File: config.mk
export PLATFORM = asap7
export DESIGN_NAME = lcd_cmd_writer
export DESIGN_NICKNAME = d
export VERILOG_FILES = /design/src/rtl/lcd_cmd_writer.sv
export SDC_FILE = /design/constraint.sdc
export NUM_CORES = 1
export LEC_CHECK = 0
export BUFFER_PORTS_ARGS = -buffer_cell BUFx4_ASAP7_75t_R
export CORE_MARGIN = 1
export CORE_UTILIZATION = 55
export CORNER = WC
export CTS_CLUSTER_DIAMETER = 15
export DETAILED_ROUTE_END_ITERATION = 6
export PLACE_DENSITY_LB_ADDON = 0.1
export SYNTH_ARGS = -nofsm -noshare
export SYNTH_HDL_FRONTEND = slang
export SYNTH_SLANG_ARGS = --single-unit
File: constraint.sdc
# times in ps, capacitances in fF
create_clock -name iCLK -period 550 [get_ports iCLK]
set_input_delay 110 -clock iCLK [delete_from_list [all_inputs] [get_ports iCLK]]
set_output_delay 110 -clock iCLK [all_outputs]
set_load 3 [all_outputs]
File: src/rtl/lcd_cmd_writer.sv
// rtl/lcd_cmd_writer.sv - queued HD44780 8-bit bus write engine with per-entry execution delay
//
// Ports:
//   iCLK, iRST_N          clock, asynchronous active-low reset
//   iDATA, iRS, iValid    upstream entry {RS, byte}; accepted when iValid & oReady at a rising edge
//   oReady                FIFO has a free slot
//   oBusy                 write strobe or execution wait in progress
//   oIdle                 FIFO empty and no write in progress
//   LCD_DATA, LCD_RS      registered LCD bus value, stable for the whole write and wait
//   LCD_EN                registered enable strobe
//   LCD_RW                tied to write
module lcd_cmd_writer #(
    parameter int SETUP_CYC      = 2,
    parameter int EN_HIGH_CYC    = 16,
    parameter int HOLD_CYC       = 2,
    parameter int SHORT_WAIT_CYC = 2000,
    parameter int LONG_WAIT_CYC  = 82000,
    parameter int FIFO_AW        = 2
) (
    input  logic       iCLK,
    input  logic       iRST_N,
    input  logic [7:0] iDATA,
    input  logic       iRS,
    input  logic       iValid,
    output logic       oReady,
    output logic       oBusy,
    output logic       oIdle,
    inout  wire  [7:0] LCD_DATA,
    output logic       LCD_RW,
    output logic       LCD_EN,
    output logic       LCD_RS
);
    localparam int DEPTH = 1 << FIFO_AW;
    // LONG_WAIT_CYC is the largest load value, so it sizes the shared down-counter.
    localparam int CW    = $clog2(LONG_WAIT_CYC + 1);

    localparam logic [CW-1:0] SETUP_LD = CW'(SETUP_CYC - 1);
    localparam logic [CW-1:0] EN_LD    = CW'(EN_HIGH_CYC - 1);
    localparam logic [CW-1:0] HOLD_LD  = CW'(HOLD_CYC - 1);
    localparam logic [CW-1:0] SHORT_LD = CW'(SHORT_WAIT_CYC - 1);
    localparam logic [CW-1:0] LONG_LD  = CW'(LONG_WAIT_CYC - 1);
    localparam logic [CW-1:0] CNT_ONE  = CW'(1);
    localparam logic [FIFO_AW-1:0] PTR_ONE  = FIFO_AW'(1);
    localparam logic [FIFO_AW:0]   CNT1     = (FIFO_AW + 1)'(1);
    localparam logic [FIFO_AW:0]   FULL_CNT = (FIFO_AW + 1)'(DEPTH);

    typedef enum logic [2:0] {
        S_IDLE,
        S_SETUP,
        S_EN_HI,
        S_HOLD,
        S_WAIT
    } state_t;

    state_t             state;
    logic [8:0]         mem [DEPTH];
    logic [FIFO_AW-1:0] wr_ptr;
    logic [FIFO_AW-1:0] rd_ptr;
    logic [FIFO_AW:0]   count;
    logic [8:0]         head;
    logic               push;
    logic               pop;
    logic [7:0]         data_q;
    logic               long_q;
    logic [CW-1:0]      cnt;

    assign oReady   = (count != FULL_CNT);
    assign push     = iValid & oReady;
    // Pop decision uses the registered count, so a fresh push is seen one edge later.
    assign pop      = (state == S_IDLE) && (count != '0);
    assign head     = mem[rd_ptr];

    assign oBusy    = (state != S_IDLE);
    assign oIdle    = (state == S_IDLE) && (count == '0);
    assign LCD_RW   = 1'b0;
    assign LCD_DATA = data_q;

    always_ff @(posedge iCLK) begin
        if (push) begin
            mem[wr_ptr] <= {iRS, iDATA};
        end
    end

    always_ff @(posedge iCLK or negedge iRST_N) begin
        if (!iRST_N) begin
            wr_ptr <= '0;
            rd_ptr <= '0;
            count  <= '0;
        end else begin
            if (push) begin
                wr_ptr <= wr_ptr + PTR_ONE;
            end
            if (pop) begin
                rd_ptr <= rd_ptr + PTR_ONE;
            end
            case ({push, pop})
                2'b10:   count <= count + CNT1;
                2'b01:   count <= count - CNT1;
                default: count <= count;
            endcase
        end
    end

    always_ff @(posedge iCLK or negedge iRST_N) begin
        if (!iRST_N) begin
            state  <= S_IDLE;
            cnt    <= '0;
            data_q <= 8'h00;
            LCD_RS <= 1'b0;
            LCD_EN <= 1'b0;
            long_q <= 1'b0;
        end else begin
            case (state)
                S_IDLE: begin
                    if (pop) begin
                        LCD_RS <= head[8];
                        data_q <= head[7:0];
                        // Clear display (0x01) and return home (0x02/0x03) need the long delay.
                        long_q <= ~head[8] && (head[7:2] == 6'd0) && (head[1:0] != 2'd0);
                        cnt    <= SETUP_LD;
                        state  <= S_SETUP;
                    end
                end
                S_SETUP: begin
                    if (cnt == '0) begin
                        LCD_EN <= 1'b1;
                        cnt    <= EN_LD;
                        state  <= S_EN_HI;
                    end else begin
                        cnt <= cnt - CNT_ONE;
                    end
                end
                S_EN_HI: begin
                    if (cnt == '0) begin
                        LCD_EN <= 1'b0;
                        cnt    <= HOLD_LD;
                        state  <= S_HOLD;
                    end else begin
                        cnt <= cnt - CNT_ONE;
                    end
                end
                S_HOLD: begin
                    if (cnt == '0) begin
                        cnt   <= long_q ? LONG_LD : SHORT_LD;
                        state <= S_WAIT;
                    end else begin
                        cnt <= cnt - CNT_ONE;
                    end
                end
                S_WAIT: begin
                    if (cnt == '0) begin
                        state <= S_IDLE;
                    end else begin
                        cnt <= cnt - CNT_ONE;
                    end
                end
                default: begin
                    state  <= S_IDLE;
                    LCD_EN <= 1'b0;
                end
            endcase
        end
    end
endmodule

* Yosys cells after proc, flatten, opt, wreduce, memory -nomap -nowiden
Memories as Yosys holds them, arrays and structs flattened. Cells that the tools add are included.
Cells by class: add/sub/neg operators 5, $mul 0, div/mod/pow operators 0, order comparisons 0, equal/unequal tests 13, shift-type cells 0, multiplexer cells 19, bitwise logic cells 3, reduce and logical (&&, ||, !) cells 18
Operators with widths (count):
- $mux W17 | 6
- $pmux W17 S5 | 1
- $logic_not A17 Y1 | 1
- $sub A17 B1 Y17 const B | 1
- $mux W3 | 5
- $pmux W3 S5 | 1
- $ne A2 B2 Y1 const B | 6
- $eq A3 B2 Y1 const B | 2
- $logic_not A3 Y1 | 2
- $logic_not A6 Y1 | 1
- $pmux W3 S2 | 1
- $reduce_and A3 Y1 | 2
- $reduce_bool A3 Y1 | 2
- $reduce_and A5 Y1 | 1
- $reduce_bool A5 Y1 | 1
- $add A2 B1 Y2 const B | 2
- $logic_and A1 B1 Y1 | 4
- $mux W1 | 4
- $reduce_bool A2 Y1 | 2
- $add A3 B1 Y3 const B | 1
- $eq A3 B1 Y1 const B | 1
- $eq A3 B3 Y1 const B | 1
- $ne A3 B3 Y1 const B | 1
- $pmux W1 S3 | 1
- other kinds (7) | 8
Storage, ports and cells: flip-flop bits (word level) 38, latch bits 0, RAM bits 36, memory bits (read-only) 0, input port bits 12, output and inout port bits 14, logic and storage cells 68, memories 1
Memory list:
- mem | depth 4, bits a word 9, rd ports 1, clocked after memory_dff 0, write ports 1, line 56 | logic [8:0] mem [DEPTH];

* Depth between registers and ports, before layout
Gate-level depths: netlist of the first run.
word-level depth 4, mapped depth 7, gate-level depth less buffers 5

* Least setup slack after synthesis of the first run
Ideal clock, no wire load.
path type register -> register, start point register cnt[9], end point register cnt[9], setup time 41.8 ps, arrival 419.5 ps, data required time 508.2 ps, setup slack 88.7 ps, cell stages (with the launch flop) 8, path buffers 2, period minus slack after synthesis 461.3 ps, path through DFFASRHQNx1 AND5x1 NAND2x2 OR3x1 BUFx6f BUFx12f OA211x2 OAI22x1
Between the ends: longest elaborated chain between the ends 3, elaborated cells on any way between the ends 9, those cells by class add/sub (1); eq/ne (1); mux (5); reduce/logical (2)
RTL lines:
- from (decl) | line 65 | logic [CW-1:0] cnt;
- from (signal assigned) | line 130 | cnt <= cnt - CNT_ONE;
- from (signal assigned) | line 139 | cnt <= cnt - CNT_ONE;
- from (signal assigned) | line 144 | cnt <= long_q ? LONG_LD : SHORT_LD;
- $sub A17 B1 Y17 or $logic_not A17 Y1 (tied branches)
- $mux W17 (tied with other cells) | line 151 | if (cnt == '0) begin
- $pmux W17 S5 or $reduce_and A3 Y1 (tied branches)
Several ways; a longest one is shown, not always the timed one. The select of a mux whose other input is x is not followed. A chain may end at the register's enable or synchronous reset.

* Worst setup path after layout of the first run
start point register cnt[3], end point register cnt[3]
The elaborated chain is that of the path after synthesis.

==> results of run 1 <==
==> report_power, final <==
group	internal [mW]	switching (mW)	total [mW]
sequential	0.175	0.0271	0.202
clock	0.0346	0.0434	0.0781
combinational	0.0681	0.0576	0.126
total	0.278	0.128	0.406
==> sequential cells by signal, indices dropped and copies added (netlist names) <==
name / flops
LCD_RS: 1
cnt: 17
wr_ptr: 2
LCD_EN: 1
rd_ptr: 2
LCD_DATA: 8
state: 3
count: 3
long_q: 1
mem: 36
==> layout by cell type (no fill, tap or decap), types with 2 or more instances in the layout <==
master	synthesis	routed
AND3x1	17	17
AO31x2	4	4
INVx1	51	51
NAND2x1	36	36
OA21x2	19	19
OA31x2	3	3
AND5x1	2	2
BUFx2	19	22
NOR2x1	45	45
TIEHIx1	1	38
AND2x2	12	12
BUFx4	0	16
AOI21x1	4	4
OAI22x1	2	2
OR3x1	17	17
XNOR2x2	11	11
NAND3x2	2	2
BUFx3	5	2
OA211x2	29	29
AO21x1	48	48
INVx3	0	2
DFFASRHQNx1	38	38
OR4x1	2	2
OAI21x1	3	3
OR2x2	3	3
AND4x1	4	4
DFFHQNx1	36	36
AO32x1	3	3
==> how the worst min path moves through the flow <==
stage / startpoint / endpoint / slack, ps / cells past startpoint
after floorplan: iRST_N / LCD_DATA[0] / 82 / 0
after global placement: LCD_EN / LCD_EN / 95 / 1
after detailed placement: LCD_EN / LCD_EN / 94 / 1
after CTS: LCD_DATA[1] / LCD_DATA[1] / 17 / 1
after global routing: LCD_DATA[6] / LCD_DATA[6] / 8 / 1
final: LCD_DATA[1] / LCD_DATA[1] / 19 / 1
==> synthesized netlist by cell type, types with 2 or more instances <==
cell         instances
INVx1               51
AO21x1              48
NOR2x1              45
DFFASRHQNx1         38
DFFHQNx1            36
NAND2x1             36
OA211x2             29
BUFx2               19
OA21x2              19
AND3x1              17
OR3x1               17
AND2x2              12
XNOR2x2             11
BUFx3                5
AND4x1               4
AO31x2               4
AOI21x1              4
AO32x1               3
OA31x2               3
OAI21x1              3
OR2x2                3
AND5x1               2
BUFx6f               2
NAND3x2              2
OAI22x1              2
OR4x1                2
==> kinds of logic after synthesis <==
kind of cell | after synthesis | synth area share (%)
AO/OA/AOI/OAI | 120 | 22.83
XOR/XNOR | 11 | 3.000
buffers and inverters | 78 | 7.833
flip-flops | 74 | 42.34
other | 2 | 0.1487
AND/OR/NAND/NOR | 147 | 23.85
==> per-stage QoR <==
step | area, um2 | cells
after global routing | 64.49 | 563
final | 64.49 | 563
after CTS | 64.49 | 563
after detailed placement | 62.88 | 547
after floorplan | 60.43 | 469
after global placement | 62.88 | 547
==> cell type report <==
class / instances / area, um2 / share of cell area, %
inverter: 51 / 2.231 / 3.459
sequential: 74 / 24.90 / 38.62
clock buffer: 13 / 1.356 / 2.103
timing repair buffer: 29 / 2.610 / 4.047
multi-input combinational: 278 / 29.22 / 45.31
clock inverter: 3 / 0.2479 / 0.3844
tap: 76 / 2.216 / 3.437
tie: 39 / 1.706 / 2.645
==> metal layers <==
metal | wire length [um] | vias up | GRT usage [%] | share of wire (%)
M1 | - | 1512 | - | -
M2 | 439 | 2162 | 21.22 | 44
M3 | 462 | 165 | 15.57 | 46
M4 | 73 | 27 | 2.196 | 7.3
M5 | 20 | 0 | 1.998 | 2.0
M6 | 0 | 0 | 0 | 0
M7 | 0 | - | 0 | 0
==> worst register-to-register path, delay by kind of cell, from the launching register on <==
kind	cells	stage delay [ps]
AOI/OAI and AO/OA	1	33
buffers and inverters	1	66
DFF	1	125
and+or+nand+nor	4	273
==> flow_summary.yaml, run 1 <==
synth:
  async_flop_share_pct: 51.35
  synth_cells: 432
  synth_area_um2: 58.82
  synth-seq-cells: 74
  ys_warn_count: 1
  synth_area_leaders: "DFFASRHQNx1 24%, DFFHQNx1 18%, AO21x1 7.1%"
  synth_cell_types: 41
  synth_area_per_cell_um2: 0.1361
  yosysTopAreaCellShare_pct: 24.49
  synth-seq-area-share_pct: 42.34
  yosysTopAreaCell: "DFFASRHQNx1"
  synth_top_flop_cell: "DFFASRHQNx1"
clock_network:
  cts_sinks: 74
  cts_setup_buffers: 0
  ctsResizeCount: 0
  ctsHoldBuffers: 0
  clk_pin_slew_ps: 58
  cts_tree: "built"
  numCtsBuffers: 9
  htreeDepth: 3
  cts-root-buf: "BUFx2"
  cts_buffer_depth: 2
  clkLatencyLatePin_ps: 98
die:
  io_pins: 26
  dieWidth_um: 12.34
  initial_core_util_pct: 55.58
  die_y_um: 12.34
  die_area_um2: 152.3
  core-area_um2: 105.8
  rows: 38
sta:
  fin_tns_setup_ps: 0
  slew_viol_final: 0
  hold_ws_ps: 18.96
  clock_skew_ps: 10.59
  setup_slack_ps: 34.72
  finalSetupViolations: 0
  fmax_mhz: 1941
  rsz0062_at_grt: "no"
  finalHoldViolCount: 0
  relSlewSlack_pct: 44.86
  tightest_slew_ps: 176.5
  layout_worst_path_cycle_share_pct: 93.69
  fin_crit_ps: 515.3
finish:
  utilization_pct: 60.94
  synthToLayoutAreaGrowth_pct: 9.642
  fillers: 586
  diodes: 0
  drive_gt1_share_pct: 27.31
  fin_nets: 494
min_path:
  hp-class: "in -> reg"
worst_setup_path:
  crit_end: "cnt[3]"
  startpoint: "cnt[3]"
  end_kind: "flip-flop"
  critPathMaxStageDelay_ps: 125
  slowest_stage: "DFFASRHQNx1"
  crit_chain: "AND5x2 > NAND3x2 > OR3x1 > BUFx3 > AND4x1 > OA21x2"
  crit_type: "reg -> reg"
  critical_path_arrival_ps: 594
  critical_path_depth: 6
  path_buf_inv: 1
  cp_data_required_time_ps: 628
  r2r_end: "cnt[3]"
  critPathLaunchType: "flip-flop"
  rrSetupSlack_ps: 35
  critPathTopFamily: "simple AND/OR/NAND/NOR gates"
  path_max_fanout: 11
  reg2reg_from: "cnt[3]"
  worstRegToRegCells: 6
pwr:
  power.leakage_nw: 721.6
  power_density_mw_per_mm2: 6303
  vdd_ir_drop_max_v: 0.003375
  power_uw: 406.5
route:
  vias_per_cell: 6.867
  drt_iter0_drc: 95
  first_pass_iters: 4
  drtAntennaViolNets: 0
  drc: 0
  wl_per_cell_um: 1.769
  wirelength_um: 996
  vias: 3866
status:
  outcome: "completed"
grt:
  grt_pass1_wl_um: 1627
  overflow: 0
  grt_pass1_vias: 3503
  grt_max_degree: 39
  grt_usage_pct: 8.322
place:
  hpwlAfterDp_um: 704.3
  place_congestion: 0.5644
  portBuffers: 16
  dp_slack_ps: 42.66
flow_run:
  drv_cap: 0
No activity file was read; power rests on OpenSTA's default activity.
==> run 2, diff against run 1 <==
- CELL_PAD_IN_SITES_DETAIL_PLACEMENT: unset -> 0
- CELL_PAD_IN_SITES_GLOBAL_PLACEMENT: unset -> 2
- CORE_ASPECT_RATIO: unset -> 2
- CORE_UTILIZATION: 55 -> 41
- MAX_ROUTING_LAYER: unset -> M5
==> run 2 against run 1 <==
Fmax grew 3.6%. Clock skew shrank 3.6 ps. Clock power grew 15%. Flip-flop and latch count is the same. Critical path depth shrank 3. Count of clock-buffer cells in the layout shrank 2. Sequential power is essentially flat. Register-to-register slack gained 25 ps. Power grew 3.3%. Hold slack gained 11 ps. Design area grew 2.4%.
==> flow_summary.yaml, run 2 (same netlist as run 1, synthesis figures left out) <==
clock_network:
  cts_buffer_depth: 2
  cts_sinks: 74
  cts-root-buf: "BUFx4"
  clk_pin_slew_ps: 40
  cts_setup_buffers: 0
  clkLatencyLatePin_ps: 93
  ctsResizeCount: 0
  cts_tree: "built"
  ctsHoldBuffers: 0
  htreeDepth: 3
  numCtsBuffers: 9
finish:
  layout.cells.non_filler: 609
  utilization_pct: 46.81
  largest_reg_flops: 36
  synthToLayoutAreaGrowth_pct: 12.22
  fin_nets: 492
  largest_register: "mem"
  fillers: 766
  diodes: 0
  drive_gt1_share_pct: 27.01
  fin_area_um2: 66.00
  final_common_cell: "INVx1"
  layout_common_cells: "51 x INVx1, 48 x AO21x1, 45 x NOR2x1"
die:
  rows: 62
  die_area_um2: 198.3
  initial_core_util_pct: 41.71
  core-area_um2: 141.0
  io_pins: 26
  die_y_um: 18.94
  dieWidth_um: 10.47
min_path:
  hold_depth: 1
  hp-class: "in -> reg"
worst_setup_path:
  path_buf_inv: 1
  end_kind: "output port"
  critical_path_depth: 3
  slowest_stage: "DFFASRHQNx1"
  worstRegToRegCells: 6
  critical_path_arrival_ps: 387
  cp_data_required_time_ps: 440
  crit_chain: "AND3x1 > AND3x1 > BUFx4"
  path_max_fanout: 7
  critPathTopFamily: "simple AND/OR/NAND/NOR gates"
  critPathLaunchType: "flip-flop"
  cpMostUsedCell: "AND3x1"
  crit_type: "reg -> out"
  critPathMaxStageDelay_ps: 111
route:
  vias_per_cell: 6.108
  vias: 3720
  wl_per_cell_um: 1.882
  wirelength_um: 1146
  drc: 0
  drt_iter0_drc: 67
  first_pass_iters: 3
  drtAntennaViolNets: 0
pwr:
  power_density_mw_per_mm2: 6361
  power.leakage_nw: 725.2
  vdd_ir_drop_max_v: 0.002106
  power_uw: 419.8
place:
  place_area_um2: 64.14
  dp_slack_ps: 65.60
  dp_cells: 593
  hpwlAfterDp_um: 858.6
  place_congestion: 0.5794
  portBuffers: 16
grt:
  grt_pass1_vias: 3609
  grt_max_degree: 39
  overflow: 0
  grt_usage_pct: 9.545
  grt_pass1_wl_um: 1813
sta:
  slew_viol_final: 0
  tightest_slew_ps: 168.7
  clock_skew_ps: 7.005
  fin_crit_ps: 497.4
  finalSetupViolations: 0
  fin_tns_setup_ps: 0
  hold_ws_ps: 30.27
  layout_worst_path_cycle_share_pct: 90.43
  fmax_mhz: 2011
  finalHoldViolCount: 0
  setup_slack_ps: 52.63
  relSlewSlack_pct: 47.28
  rsz0062_at_grt: "no"
status:
  outcome: "completed"
flow_run:
  drv_cap: 0
## run 2: area by class of cell
type | count | area [um2] | area share (%)
clock buffer | 11 | 1.429 | 2.165
clock inverter | 5 | 0.4374 | 0.6627
inverter | 51 | 2.231 | 3.380
multi-input combinational | 278 | 29.22 | 44.27
sequential | 74 | 24.90 | 37.73
tap | 124 | 3.616 | 5.478
tie | 39 | 1.706 | 2.584
timing repair buffer | 27 | 2.464 | 3.733
## run 2: power breakdown
group / internal (mW) / leakage [nW] / switching, mW / total (mW)
Combinational: 0.0682 / 487 / 0.0588 / 0.127
Sequential: 0.175 / 205 / 0.0273 / 0.203
Clock: 0.0425 / 32.8 / 0.0470 / 0.0896
Total: 0.286 / 725 / 0.133 / 0.420
## run 2: layer usage
metal | part of all wire (%) | track usage (%) | wire (um)
M7 | 0 | - | 0
M6 | 0 | - | 0
M5 | 2.6 | 2.239 | 30
M4 | 2.6 | 1.423 | 30
M3 | 62 | 18.99 | 712
M2 | 33 | 12.02 | 373
## run 2: worst paths after layout
path	start	to	slack, ps
hold / removal	LCD_DATA[0]	LCD_DATA[0]	30
setup / recovery	count[1]	oIdle	53
max in group asynchronous	iRST_N	count[0]	467
hold reg to reg	LCD_EN	LCD_EN	94
setup reg to reg	cnt[2]	cnt[9]	60
min in group asynchronous	iRST_N	cnt[13]	35
==> run 3, diff against run 2 <==
- MAX_ROUTING_LAYER: M5 -> unset
- SLEW_MARGIN: unset -> 20
==> run 3 against run 2 <==
Via count is 0.24% higher. Combinational power hardly changed. Die area did not move. Register-to-register slack about the same. Critical path depth stayed put. Setup slack lost 0.75 ps. Power fell by 3.1%. Critical endpoint unchanged. Count of clock-buffer cells in the layout shrank 1. Core utilization down 0.24 points. Non-clock buffer count is the same. Clock power is 15% lower.
==> flow_summary.yaml, run 3 (same netlist as run 1, synthesis figures left out) <==
worst_setup_path:
  crit_chain: "AND3x1 > AND3x1 > BUFx4"
  slowest_stage: "DFFASRHQNx1"
  cpMostUsedCell: "AND3x1"
  critPathLaunchType: "flip-flop"
  critical_path_arrival_ps: 388
  critPathMaxStageDelay_ps: 110
  end_kind: "output port"
  cp_data_required_time_ps: 440
  crit_type: "reg -> out"
  path_max_fanout: 7
sta:
  tightest_slew_ps: 168.9
  slew_viol_final: 0
  fmax_mhz: 2008
  clock_skew_ps: 7.998
  layout_worst_path_cycle_share_pct: 90.57
  finalHoldViolCount: 0
  rsz0062_at_grt: "no"
  relSlewSlack_pct: 47.23
  finalSetupViolations: 0
  fin_tns_setup_ps: 0
  fin_crit_ps: 498.1
clock_network:
  cts_tree: "built"
  ctsResizeCount: 0
  cts_sinks: 74
  clkLatencyLatePin_ps: 93
  ctsHoldBuffers: 0
  cts_setup_buffers: 0
  cts-root-buf: "BUFx4"
  clk_pin_slew_ps: 42
  cts_buffer_depth: 2
  htreeDepth: 3
  numCtsBuffers: 9
grt:
  overflow: 0
  grt_max_degree: 39
  grt_usage_pct: 7.289
  grt_pass1_wl_um: 1815
  grt_pass1_vias: 3648
finish:
  fin_area_um2: 65.67
  drive_gt1_share_pct: 27.01
  synthToLayoutAreaGrowth_pct: 11.65
  diodes: 0
  layout_common_cells: "51 x INVx1, 48 x AO21x1, 45 x NOR2x1"
  largest_reg_flops: 36
  largest_register: "mem"
  utilization_pct: 46.57
  register_area_um2: 24.90
  multi_input_area_um2: 29.22
  fin_nets: 492
  final_common_cell: "INVx1"
  fillers: 775
place:
  portBuffers: 16
  place_area_um2: 64.14
  place_congestion: 0.5421
  hpwlAfterDp_um: 862.7
pwr:
  power_density_mw_per_mm2: 6195
  power.leakage_nw: 717.1
  vdd_ir_drop_max_v: 0.002098
  power_uw: 406.8
die:
  dieWidth_um: 10.47
  rows: 62
  die_y_um: 18.94
  io_pins: 26
  core-area_um2: 141.0
  initial_core_util_pct: 41.71
  die_area_um2: 198.3
route:
  wl_m4_um: 34
  wl_per_cell_um: 1.895
  vias: 3729
  m3_length_um: 715
  wirelength_um: 1154
  first_pass_iters: 2
  vias_per_cell: 6.123
  drtAntennaViolNets: 0
  drt-m2-wl_um: 375
  drt_iter0_drc: 47
  drc: 0
status:
  outcome: "completed"
flow_run:
  drv_cap: 0
min_path:
  hp-class: "in -> reg"
==> run 3: cell count changes in the layout (fill, tap and decap cells not counted), sizes merged <==
cell / change
BUF: -1
INV: +1
==> run 3: path summary, 6_finish.rpt <==
check	start	endpoint	slack, ps	depth (start not counted)
min in group asynchronous	iRST_N	cnt[13]	37	1
worst min register to register	LCD_EN	LCD_EN	92	1
worst max-delay path	count[1]	oIdle	52	3
max in group asynchronous	iRST_N	LCD_EN	468	1
worst min-delay path	LCD_DATA[7]	LCD_DATA[7]	29	1
worst max register to register	cnt[2]	cnt[9]	60	6
==> run 3: metal layers <==
layer / GRT usage, % / part of all wire, %
M2: 12.19 / 32
M3: 18.76 / 62
M4: 1.383 / 2.9
M5: 2.239 / 2.4
M6: 0 / 0
M7: 0 / 0
==> run 3: area by class of cell <==
| type | count | area share [%] |
|---|---|---|
| clock buffer | 10 | 1.510 |
| sequential | 74 | 37.92 |
| clock inverter | 6 | 0.8215 |
| multi-input combinational | 278 | 44.49 |
| tie | 39 | 2.598 |
| inverter | 51 | 3.397 |
| timing repair buffer | 27 | 3.752 |
| tap | 124 | 5.506 |
==> run 3: power by group <==
group,leakage [nW],switching [mW],internal (mW)
Combinational,487,0.0589,0.0682
Clock,24.6,0.0474,0.0292
Sequential,205,0.0272,0.175
==> run 3: stage by stage <==
| stage | worst slack (ps) | hold WS (ps) | instances |
|---|---|---|---|
| 2_1_floorplan | 88.73 | 81.75 | 469 |
| 3_3_place_gp | 67.47 | 92.82 | 593 |
| 3_5_place_dp | 65.31 | 93.39 | 593 |
| 4_1_cts | 47.00 | 25.36 | 609 |
| 5_1_grt | 36.30 | 22.14 | 609 |
| 6_report | 51.89 | 28.93 | 609 |
==> run 3: worst max-delay path: cells and delay by family, from the launching register on <==
family	cells	cell delay [ps]
DFF	1	110
and+or+nand+nor	2	143
buffers and inverters	1	40
